<file path="src/rtl/puf_pkg.sv">
// puf_pkg: shared types and constants for the ring-oscillator PUF challenge reader.
//   state_t        FSM state encoding (also exposed on the debug port fsm_state)
//   SEL_W / LFSR_W select and LFSR widths
//   LFSR_TAP_*     feedback taps of x^10 + x^7 + 1
//   ZERO_SEED_SUB  substitute for an all-zero seed, which would lock the LFSR
//   lfsr_step      one left shift of the Fibonacci LFSR
package puf_pkg;

    localparam int SEL_W      = 5;
    localparam int LFSR_W     = 10;
    localparam int LFSR_TAP_HI = 9;
    localparam int LFSR_TAP_LO = 6;
    localparam logic [LFSR_W-1:0] ZERO_SEED_SUB = 10'h001;

    typedef enum logic [2:0] {
        ST_IDLE    = 3'd0,
        ST_CLEAR   = 3'd1,
        ST_MEASURE = 3'd2,
        ST_SETTLE  = 3'd3,
        ST_COMPARE = 3'd4,
        ST_DONE    = 3'd5
    } state_t;

    function automatic logic [LFSR_W-1:0] lfsr_step(input logic [LFSR_W-1:0] v);
        return {v[LFSR_W-2:0], v[LFSR_TAP_HI] ^ v[LFSR_TAP_LO]};
    endfunction

endpackage

</file>
<file path="src/rtl/puf_lfsr10.sv">
// puf_lfsr10: 10-bit challenge LFSR with registered oscillator selects.
//   clk    system clock
//   rst    synchronous active-high reset (lfsr = 10'h001, selects = 0)
//   load   load seed (zero seed replaced by 10'h001)
//   step   advance LFSR one step
//   seed   seed value
//   sel_a  bank A select, lfsr[4:0]
//   sel_b  bank B select, lfsr[9:5], bit 0 flipped if it collides with sel_a
//   value  current LFSR state
// The selects are derived from the next LFSR value and registered on the same
// edge, so they change exactly when the LFSR does and hold in between.
import puf_pkg::*;

module puf_lfsr10 (
    input  logic              clk,
    input  logic              rst,
    input  logic              load,
    input  logic              step,
    input  logic [LFSR_W-1:0] seed,
    output logic [SEL_W-1:0]  sel_a,
    output logic [SEL_W-1:0]  sel_b,
    output logic [LFSR_W-1:0] value
);

    logic [LFSR_W-1:0] lfsr_d;
    logic [SEL_W-1:0]  sel_a_d;
    logic [SEL_W-1:0]  sel_b_d;

    always_comb begin
        lfsr_d = value;
        if (load) begin
            lfsr_d = (seed == '0) ? ZERO_SEED_SUB : seed;
        end else if (step) begin
            lfsr_d = lfsr_step(value);
        end
        sel_a_d = lfsr_d[SEL_W-1:0];
        sel_b_d = lfsr_d[LFSR_W-1:SEL_W];
        // Both banks on the same oscillator index would measure nothing useful.
        if (sel_b_d == sel_a_d) begin
            sel_b_d = sel_b_d ^ 5'd1;
        end
    end

    always_ff @(posedge clk) begin
        if (rst) begin
            value <= ZERO_SEED_SUB;
            sel_a <= '0;
            sel_b <= '0;
        end else if (load || step) begin
            value <= lfsr_d;
            sel_a <= sel_a_d;
            sel_b <= sel_b_d;
        end
    end

endmodule

</file>
<file path="src/rtl/puf_challenge_reader.sv">
// puf_challenge_reader: challenge sequencer and response reader for the RO PUF.
//   clk        system clock
//   rst_n      synchronous reset, active HIGH despite the name (1 = reset)
//   start      begin a response (sampled in IDLE only)
//   seed       LFSR seed latched on start
//   busy       high from the cycle after start until DONE is left
//   sel_a/b    oscillator selects for banks A/B
//   osc_en     oscillator enable, high during MEASURE
//   cnt_clr    counter clear pulse, high during CLEAR
//   cnt_a/b    bank counts, stable in SETTLE/COMPARE
//   resp       response word, first challenge bit in the MSB
//   resp_valid/resp_ready  handshake: the word transfers on a cycle where both
//              are high; resp_valid stays high and resp stable until then
//   tie        sticky, some compare in this response saw cnt_a == cnt_b
//   fsm_state  current FSM state (debug)
// Optional macro PUF_MAJORITY_EN: each challenge is measured three times and
// the response bit is the 2-of-3 majority of cnt_a > cnt_b.
import puf_pkg::*;

module puf_challenge_reader #(
    parameter int RESP_BITS  = 16,
    parameter int WIN_CYCLES = 1024,
    parameter int CNT_W      = 16
) (
    input  logic                 clk,
    input  logic                 rst_n,
    input  logic                 start,
    input  logic [9:0]           seed,
    output logic                 busy,
    output logic [4:0]           sel_a,
    output logic [4:0]           sel_b,
    output logic                 osc_en,
    output logic                 cnt_clr,
    input  logic [CNT_W-1:0]     cnt_a,
    input  logic [CNT_W-1:0]     cnt_b,
    output logic [RESP_BITS-1:0] resp,
    output logic                 resp_valid,
    input  logic                 resp_ready,
    output logic                 tie,
    output logic [2:0]           fsm_state
);

    localparam int TW = $clog2(WIN_CYCLES + 2);
    localparam int BW = $clog2(RESP_BITS + 1);

    state_t           state;
    logic [TW-1:0]    timer;
    logic [BW-1:0]    bit_cnt;
    logic             gt;
    logic             eq;
    logic             bit_val;
    logic             last_bit;
    logic             lfsr_load;
    logic             lfsr_step_en;
    logic [RESP_BITS-1:0] resp_next;
    logic [LFSR_W-1:0]    lfsr_value;
`ifdef PUF_MAJORITY_EN
    logic [1:0]       run_cnt;
    logic [1:0]       vote;
`endif

    assign fsm_state    = state;
    assign gt           = cnt_a > cnt_b;
    assign eq           = cnt_a == cnt_b;
    assign last_bit     = bit_cnt == BW'(RESP_BITS - 1);
    assign lfsr_load    = (state == ST_IDLE) && start;
    assign lfsr_step_en = (state == ST_COMPARE) && !last_bit;

`ifdef PUF_MAJORITY_EN
    // Third run is judged live in COMPARE; the first two are already in vote.
    assign bit_val = ({1'b0, vote} + {2'b00, gt}) >= 3'd2;
`else
    assign bit_val = gt;
`endif

    always_comb begin
        resp_next    = resp << 1;
        resp_next[0] = bit_val;
    end

    puf_lfsr10 u_lfsr (
        .clk   (clk),
        .rst   (rst_n),
        .load  (lfsr_load),
        .step  (lfsr_step_en),
        .seed  (seed),
        .sel_a (sel_a),
        .sel_b (sel_b),
        .value (lfsr_value)
    );

    always_ff @(posedge clk) begin
        if (rst_n) begin
            state      <= ST_IDLE;
            timer      <= '0;
            bit_cnt    <= '0;
            busy       <= 1'b0;
            osc_en     <= 1'b0;
            cnt_clr    <= 1'b0;
            resp       <= '0;
            resp_valid <= 1'b0;
            tie        <= 1'b0;
`ifdef PUF_MAJORITY_EN
            run_cnt    <= '0;
            vote       <= '0;
`endif
        end else begin
            case (state)
                ST_IDLE: begin
                    if (start) begin
                        state   <= ST_CLEAR;
                        busy    <= 1'b1;
                        cnt_clr <= 1'b1;
                        resp    <= '0;
                        tie     <= 1'b0;
                        bit_cnt <= '0;
`ifdef PUF_MAJORITY_EN
                        run_cnt <= '0;
                        vote    <= '0;
`endif
                    end
                end
                ST_CLEAR: begin
                    cnt_clr <= 1'b0;
                    osc_en  <= 1'b1;
                    timer   <= '0;
                    state   <= ST_MEASURE;
                end
                ST_MEASURE: begin
                    if (timer == TW'(WIN_CYCLES - 1)) begin
                        osc_en <= 1'b0;
                        timer  <= '0;
                        state  <= ST_SETTLE;
                    end else begin
                        timer <= timer + 1'b1;
                    end
                end
                ST_SETTLE: begin
                    if (timer == TW'(1)) begin
`ifdef PUF_MAJORITY_EN
                        if (run_cnt == 2'd2) begin
                            state <= ST_COMPARE;
                        end else begin
                            // Record this run and re-measure the same pair.
                            run_cnt <= run_cnt + 1'b1;
                            vote    <= vote + {1'b0, gt};
                            tie     <= tie | eq;
                            cnt_clr <= 1'b1;
                            state   <= ST_CLEAR;
                        end
`else
                        state <= ST_COMPARE;
`endif
                    end else begin
                        timer <= timer + 1'b1;
                    end
                end
                ST_COMPARE: begin
                    resp <= resp_next;
                    tie  <= tie | eq;
                    if (last_bit) begin
                        resp_valid <= 1'b1;
                        state      <= ST_DONE;
                    end else begin
                        bit_cnt <= bit_cnt + 1'b1;
                        cnt_clr <= 1'b1;
                        state   <= ST_CLEAR;
`ifdef PUF_MAJORITY_EN
                        run_cnt <= '0;
                        vote    <= '0;
`endif
                    end
                end
                ST_DONE: begin
                    if (resp_ready) begin
                        resp_valid <= 1'b0;
                        busy       <= 1'b0;
                        state      <= ST_IDLE;
                    end
                end
                default: state <= ST_IDLE;
            endcase
        end
    end

    // The LFSR state itself is only consumed through the selects.
    logic unused_ok;
    assign unused_ok = ^lfsr_value;

endmodule

</file>
<file path="config.mk">
export PLATFORM = ihp-sg13g2
export DESIGN_NAME = puf_challenge_reader
export DESIGN_NICKNAME = d
export VERILOG_FILES = /design/src/rtl/puf_pkg.sv /design/src/rtl/puf_lfsr10.sv /design/src/rtl/puf_challenge_reader.sv
export SDC_FILE = /design/constraint.sdc
export NUM_CORES = 1
export LEC_CHECK = 0
export BUFFER_PORTS_ARGS = -buffer_cell sg13g2_buf_1
export CORE_MARGIN = 25
export CORE_UTILIZATION = 35
export DETAILED_ROUTE_END_ITERATION = 7
export GPL_TIMING_DRIVEN = 1
export SYNTH_ARGS = -nofsm -noshare
export SYNTH_HDL_FRONTEND = slang
export SYNTH_SLANG_ARGS = --single-unit
</file>
<file path="constraint.sdc">
create_clock -name clk -period 1.8 [get_ports clk]
set_input_delay 0.09 -clock clk [delete_from_list [all_inputs] [get_ports clk]]
set_output_delay 0.09 -clock clk [all_outputs]
set_load 0.03 [all_outputs]
</file>
==> results of run 1 <==
synthesized netlist by cell type (3+ instances only):
cell type   n  area share
a21o_1      4      0.0094
nand4_1    10       0.020
a22oi_1    20       0.040
and2_1     12       0.020
nand3b_1    4      0.0094
nand2_1    19       0.026
nor4_1      6       0.012
xor2_1     12       0.032
nor2b_1    14       0.024
a21oi_1    17       0.029
xnor2_1    12       0.032
o21ai_1    17       0.029
nand3_1     4      0.0067
nor2_1     59       0.079
nand2b_1    9       0.015
and3_1      6       0.014
buf_1      22       0.030
inv_1      14       0.014
a221oi_1   11       0.030
nor3_1     10       0.017
dfrbpq_1   52        0.47
or3_1       3      0.0071
report_power, final:
group | internal (mW) | total, mW | switching [mW]
Sequential | 1.65 | 1.69 | 0.0423
Clock | 0.191 | 0.448 | 0.256
Combinational | 0.181 | 0.505 | 0.324
Total | 2.02 | 2.64 | 0.622
layout make-up:
class                           count  area (µm²)  share of cell area
Inverter                           14       76.20             0.01184
Tie cell                           52       377.4             0.05866
Sequential cell                    52        2547              0.3959
Multi-Input combinational cell    258        2555              0.3971
Timing Repair Buffer               99       725.8              0.1128
Clock buffer                        9       130.6             0.02030
Clock inverter                      4       21.77            0.003384
layout by cell type (no fill, tap or decap), drive strengths merged:
cell	Yosys	layout
or2	2	2
nand4	10	10
nor2	61	61
nor4	7	7
o21ai	17	17
inv	14	18
xor2	12	12
and2	12	12
a221oi	11	11
and3	6	6
or3	3	3
mux2	1	1
nor3	10	10
buf	24	108
nor2b	14	14
nand3	4	4
a22oi	20	20
a21o	4	4
tiehi	1	52
nand2	20	20
nand2b	9	9
xnor2	12	12
nand3b	4	4
dfrbpq	52	52
a21oi	19	19
state kept, by name, indices dropped and copies added (netlist names):
register / flops
osc_en: 1
timer: 11
fsm_state: 3
resp: 16
cnt_clr: 1
busy: 1
tie: 1
bit_cnt: 5
u_lfsr.sel_a: 4
u_lfsr.value: 7
resp_valid: 1
u_lfsr.sel_b: 1
metrics by stage:
| step | utilization | power (mW) | std cells | hold slack [ns] |
|---|---|---|---|---|
| after floorplan | - | 2.070 | 400 | 0.2553 |
| after global placement | 0.4195 | 2.198 | 473 | 0.2785 |
| after detailed placement | 0.4195 | 2.207 | 473 | 0.2784 |
| after CTS | 0.4297 | 2.650 | 486 | 0.07376 |
| after global routing | 0.4312 | 2.768 | 488 | 0.07160 |
| final | 0.4312 | 2.642 | 488 | 0.08368 |
cells by family (layout without fill, tap and decap cells):
| family | count (synthesis) | in the layout | share of synthesized area |
|---|---|---|---|
| xor gates and xnor gates | 24 | 24 | 0.06461 |
| and+or+nand+nor | 162 | 162 | 0.2638 |
| muxes | 1 | 1 | 0.003365 |
| DFF | 52 | 52 | 0.4725 |
| buffers and inverters | 38 | 126 | 0.05250 |
| AOI/OAI and AO/OA | 71 | 71 | 0.1419 |
| other | 1 | 52 | 0.001346 |
how the worst min path moves through the flow:
stage	startpoint	to	slack [ns]
finish	rst_n	resp[1]$_SDFFE_PP0P_	0.08
global route	rst_n	resp[1]$_SDFFE_PP0P_	0.07
global placement	tie$_SDFFE_PP0P_	tie$_SDFFE_PP0P_	0.28
detailed placement	tie$_SDFFE_PP0P_	tie$_SDFFE_PP0P_	0.28
CTS	rst_n	resp[1]$_SDFFE_PP0P_	0.07
floorplan	seed[5]	u_lfsr.value[5]$_SDFFE_PP0P_	0.26
metal layers:
metal / vias up / share of wire / GRT usage
Metal1: 1467 / - / -
Metal2: 1141 / 0.51 / 0.1208
Metal3: 48 / 0.47 / 0.08550
Metal4: 0 / 0.019 / 0
Metal5: - / 0 / 0
==> results.toml, run 1 <==
[floorplan]
io_pins = 80
die_w_um = 174.1
die_h_um = 174.1
core-area_um2 = 14920
die-area_um2 = 30320
rows = 32
nWellTaps = 0
start_util = 0.3614

[worst_hold_path]
hold_class = "input pin to flop"
hold_depth = 2

[timing]
relSlewSlack = 0.8779
tightest_slew_ns = 0.3061
skew_ns = 0.007849
hold_violations = 0
rsz0062_at_grt = "false"
postLayoutSetupSlackWorst_ns = 0.1746
final_max_slew_viol_count = 0
setup_viol = 0
setup_tns_ns = 0
drv_fanout = 0
fin_crit_sh = 0.9030
period_minus_slack_ns = 1.625
fmax_mhz = 615.2

[clock_network]
cts.sinks = 52
htree_levels = 3
clkSlewWorstSetupHoldPaths_ns = 0.05
ctsHoldBuffers = 0
cts_tree = "built"
cts_setup_buffers = 0
cts.repair.resized = 0
root_buffer = "buf_4"
cts_buffer_depth = 2
numCtsBuffers = 9
clk_latency_ns = 0.24

[setup_path]
critical_path.startpoint = "fsm_state[0]$_SDFFE_PP0P_"
critPathMaxFanout = 8
r2r_setup_slack_ns = 0.17
r2r_start = "fsm_state[0]$_SDFFE_PP0P_"
path_class = "flop to flop"
end_kind = "flop"
start_kind = "flop"
path_delay_family = "simple AND/OR/NAND/NOR gates"
slowest_delay_ns = 0.24
cp.arrival_ns = 1.74
ff2ff_path_depth = 8
cp_num_cells = 8
critPathMostFrequentCell = "a21oi_2"
slowest_stage = "dfrbpq_1"
worstReg2RegEnd = "u_lfsr.sel_b[0]$_SDFFE_PP0P_"
critPathBufInv = 0
crit_chain = "nor2_2, and2_1, a21oi_2, a221oi_1, xnor2_1, nand4_1, mux2_1, a21oi_2"
cp.required_ns = 1.91
crit_path_end = "u_lfsr.sel_b[0]$_SDFFE_PP0P_"

[place]
dp_slack_ns = 0.1401
port_buffers = 79
placed_cell_area_um2 = 6260
gp_congestion = 0.5209
dp_hpwl_um = 9316

[finish]
design_area_um2 = 6434
final_net_count = 532
num-fill-cells = 960
diodes = 0
drive_above_1_share = 0.03279
syn2layout_area_growth_pct = 19.31

[global_routing]
grt_pass1_wl_um = 17750
grt_max_degree = 9
gr-total-overflow = 0
grt_pass1_vias = 2754
grt_usage = 0.05067
antenna_found_initial = 0

[yosys]
synth_ff_type = "dfrbpq_1"
netlist_area_um2 = 5392
synth_area_per_cell_um2 = 15.45
ys_seq_area_frac = 0.4725
yosys_warnings = 1
ys_seq_elements = 52
syn_inst = 349
synth_cell_type_count = 30

[route]
vias = 2656
first_iter_violations = 81
via_per_inst = 5.443
drc = 0
wl_um = 11270
avgRoutedWirePerCell_um = 23.10
first_pass_iters = 4
postRouteAntennaNets = 0
metal3WireLength_um = 5310
wl_metal4_um = 212
wl_metal2_um = 5751

[power]
power.density_nw_per_um2 = 410.6
p_leak_nw = 541.8
vdd_drop_max_mv = 4.706

[outcome]
outcome = "completed"

[flow_run]
max_cap_viol_count = 0
Power figures use the tool's default switching activity.
==> run 2: changes to the inputs <==
--- a/config.mk
+++ b/config.mk
@@ -12,4 +12,5 @@
 export GPL_TIMING_DRIVEN = 1
 export SYNTH_ARGS = -nofsm -noshare
 export SYNTH_HDL_FRONTEND = slang
+export SYNTH_HIERARCHICAL = 1
 export SYNTH_SLANG_ARGS = --single-unit
==> run 2 against run 1 <==
Against the previous run:
- first-iteration DRC count increased by 88%
- cell count rose by 3.3%
- routed wire length increased by 1.2%
- clock skew is 0.0017 ns lower
- combinational power shrank 41%
- die area rose by 3.2%
- cell area rose by 4.1%
- total power is 11% lower
- setup slack got worse by 0.070 ns
- worst hold slack improved by 0.022 ns
- sequential share of layout area decreased by 1.6 points
- critical path depth grew 1
- critical endpoint is now u_lfsr/sel_b[0]$_SDFFE_PP0P_
- largest power group unchanged
- highest routed layer unchanged
==> results.toml, run 2 <==
[outcome]
outcome = "completed"

[timing]
holdWs_ns = 0.1057
hold_violations = 0
setup_tns_ns = 0
skew_ns = 0.006152
setup_viol = 0
rsz0062_at_grt = "false"
fmax_mhz = 589.8
postLayoutSetupSlackWorst_ns = 0.1046
drv_fanout = 0
relSlewSlack = 0.8660
tightest_slew_ns = 0.3361
fin_crit_sh = 0.9419
period_minus_slack_ns = 1.695
final_max_slew_viol_count = 0

[floorplan]
rows = 33
core-area_um2 = 15750
die_h_um = 176.9
die-area_um2 = 31280
nWellTaps = 0
io_pins = 80
start_util = 0.3578
die_w_um = 176.9

[yosys]
netlist_area_um2 = 5634
synth_area_per_cell_um2 = 15.87
yosys_warnings = 4
syn_inst = 355

[finish]
syn2layout_area_growth_pct = 18.87
largest_reg_flops = 16
final_net_count = 548
top_register = "resp"
regArea_um2 = 2547
final_common_cell = "buf_1"
stdcell_count = 504
num-fill-cells = 1003
mostFrequentLayoutCells = "buf_1, nor2_1, dfrbpq_1, tiehi"
fin_util = 0.4253
drive_above_1_share = 0.04167
reg_top3 = "resp x16, timer x11"
diodes = 0
design_area_um2 = 6697
multi_input_area_um2 = 2778

[global_routing]
grt_usage = 0.05134
grt_max_degree = 9
antenna_found_initial = 0
gr-total-overflow = 0
grt_pass1_vias = 2902
grt_pass1_wl_um = 18320

[place]
dp_hpwl_um = 9493
dp_cells = 491
port_buffers = 79
placed_cell_area_um2 = 6545
dp_slack_ns = 0.1291
gp_congestion = 0.5517

[setup_path]
cp.arrival_ns = 1.82
end_kind = "flop"
start_kind = "flop"
path_class = "flop to flop"
r2r_setup_slack_ns = 0.10
cp.required_ns = 1.93
critPathMaxFanout = 7

[route]
wl_metal2_um = 5788
postRouteAntennaNets = 0
drc = 0
wl_metal4_um = 227
wl_um = 11410
metal3WireLength_um = 5390
first_pass_iters = 7
avgRoutedWirePerCell_um = 22.63
via_per_inst = 5.437
first_iter_violations = 152
vias = 2740

[clock_network]
cts_buffer_depth = 2
numCtsBuffers = 9
htree_levels = 3
cts.sinks = 52
cts_setup_buffers = 0
root_buffer = "buf_4"
clk_latency_ns = 0.24
ctsHoldBuffers = 0
cts_tree = "built"
clkSlewWorstSetupHoldPaths_ns = 0.05
cts.repair.resized = 0

[worst_hold_path]
hold_class = "input pin to flop"

[flow_run]
max_cap_viol_count = 0

[power]
vdd_drop_max_mv = 4.145
p_leak_nw = 583.2
p_total_mw = 2.355
power.density_nw_per_um2 = 351.6
==> run 2: critical path: stages (launching register included) <==
cell and delay, ns:
dfrbpq_1 0.21, nor2_1 0.10, nand2_1 0.12, nor2_1 0.14, buf_1 0.21, mux2_2 0.22
mux2_2 0.14, xnor2_1 0.12, nor4_2 0.15, mux2_1 0.18
==> run 2: routing by layer <==
metal | vias to the layer above | global-route usage | part of all wire
Metal5 | - | 0 | 0
Metal1 | 1502 | - | -
Metal3 | 49 | 0.08557 | 0.47
Metal2 | 1189 | 0.1238 | 0.51
Metal4 | 0 | 0 | 0.020
==> run 2: area by class of cell <==
cell class | count | share of cell area
multi-input combinational | 268 | 0.4148
inverter | 19 | 0.01734
clock inverter | 4 | 0.003251
clock buffer | 9 | 0.01951
sequential | 52 | 0.3804
timing repair buffer | 100 | 0.1084
tie | 52 | 0.05635
==> run 2: path summary, 6_finish.rpt <==
kind | start | end | cells past startpoint
max reg2reg | fsm_state[0]$_SDFFE_PP0P_ | u_lfsr/sel_b[0]$_SDFFE_PP0P_ | 9
min reg2reg | bit_cnt[4]$_SDFFE_PP0P_ | bit_cnt[4]$_SDFFE_PP0P_ | 2
min | rst_n | resp[14]$_SDFFE_PP0P_ | 2
max | fsm_state[0]$_SDFFE_PP0P_ | u_lfsr/sel_b[0]$_SDFFE_PP0P_ | 9
==> run 2: report_power, final <==
part / total, mW / internal (mW) / switching (mW)
clock network: 0.444 / 0.191 / 0.253
logic: 0.298 / 0.116 / 0.182
registers: 1.61 / 1.60 / 0.0162
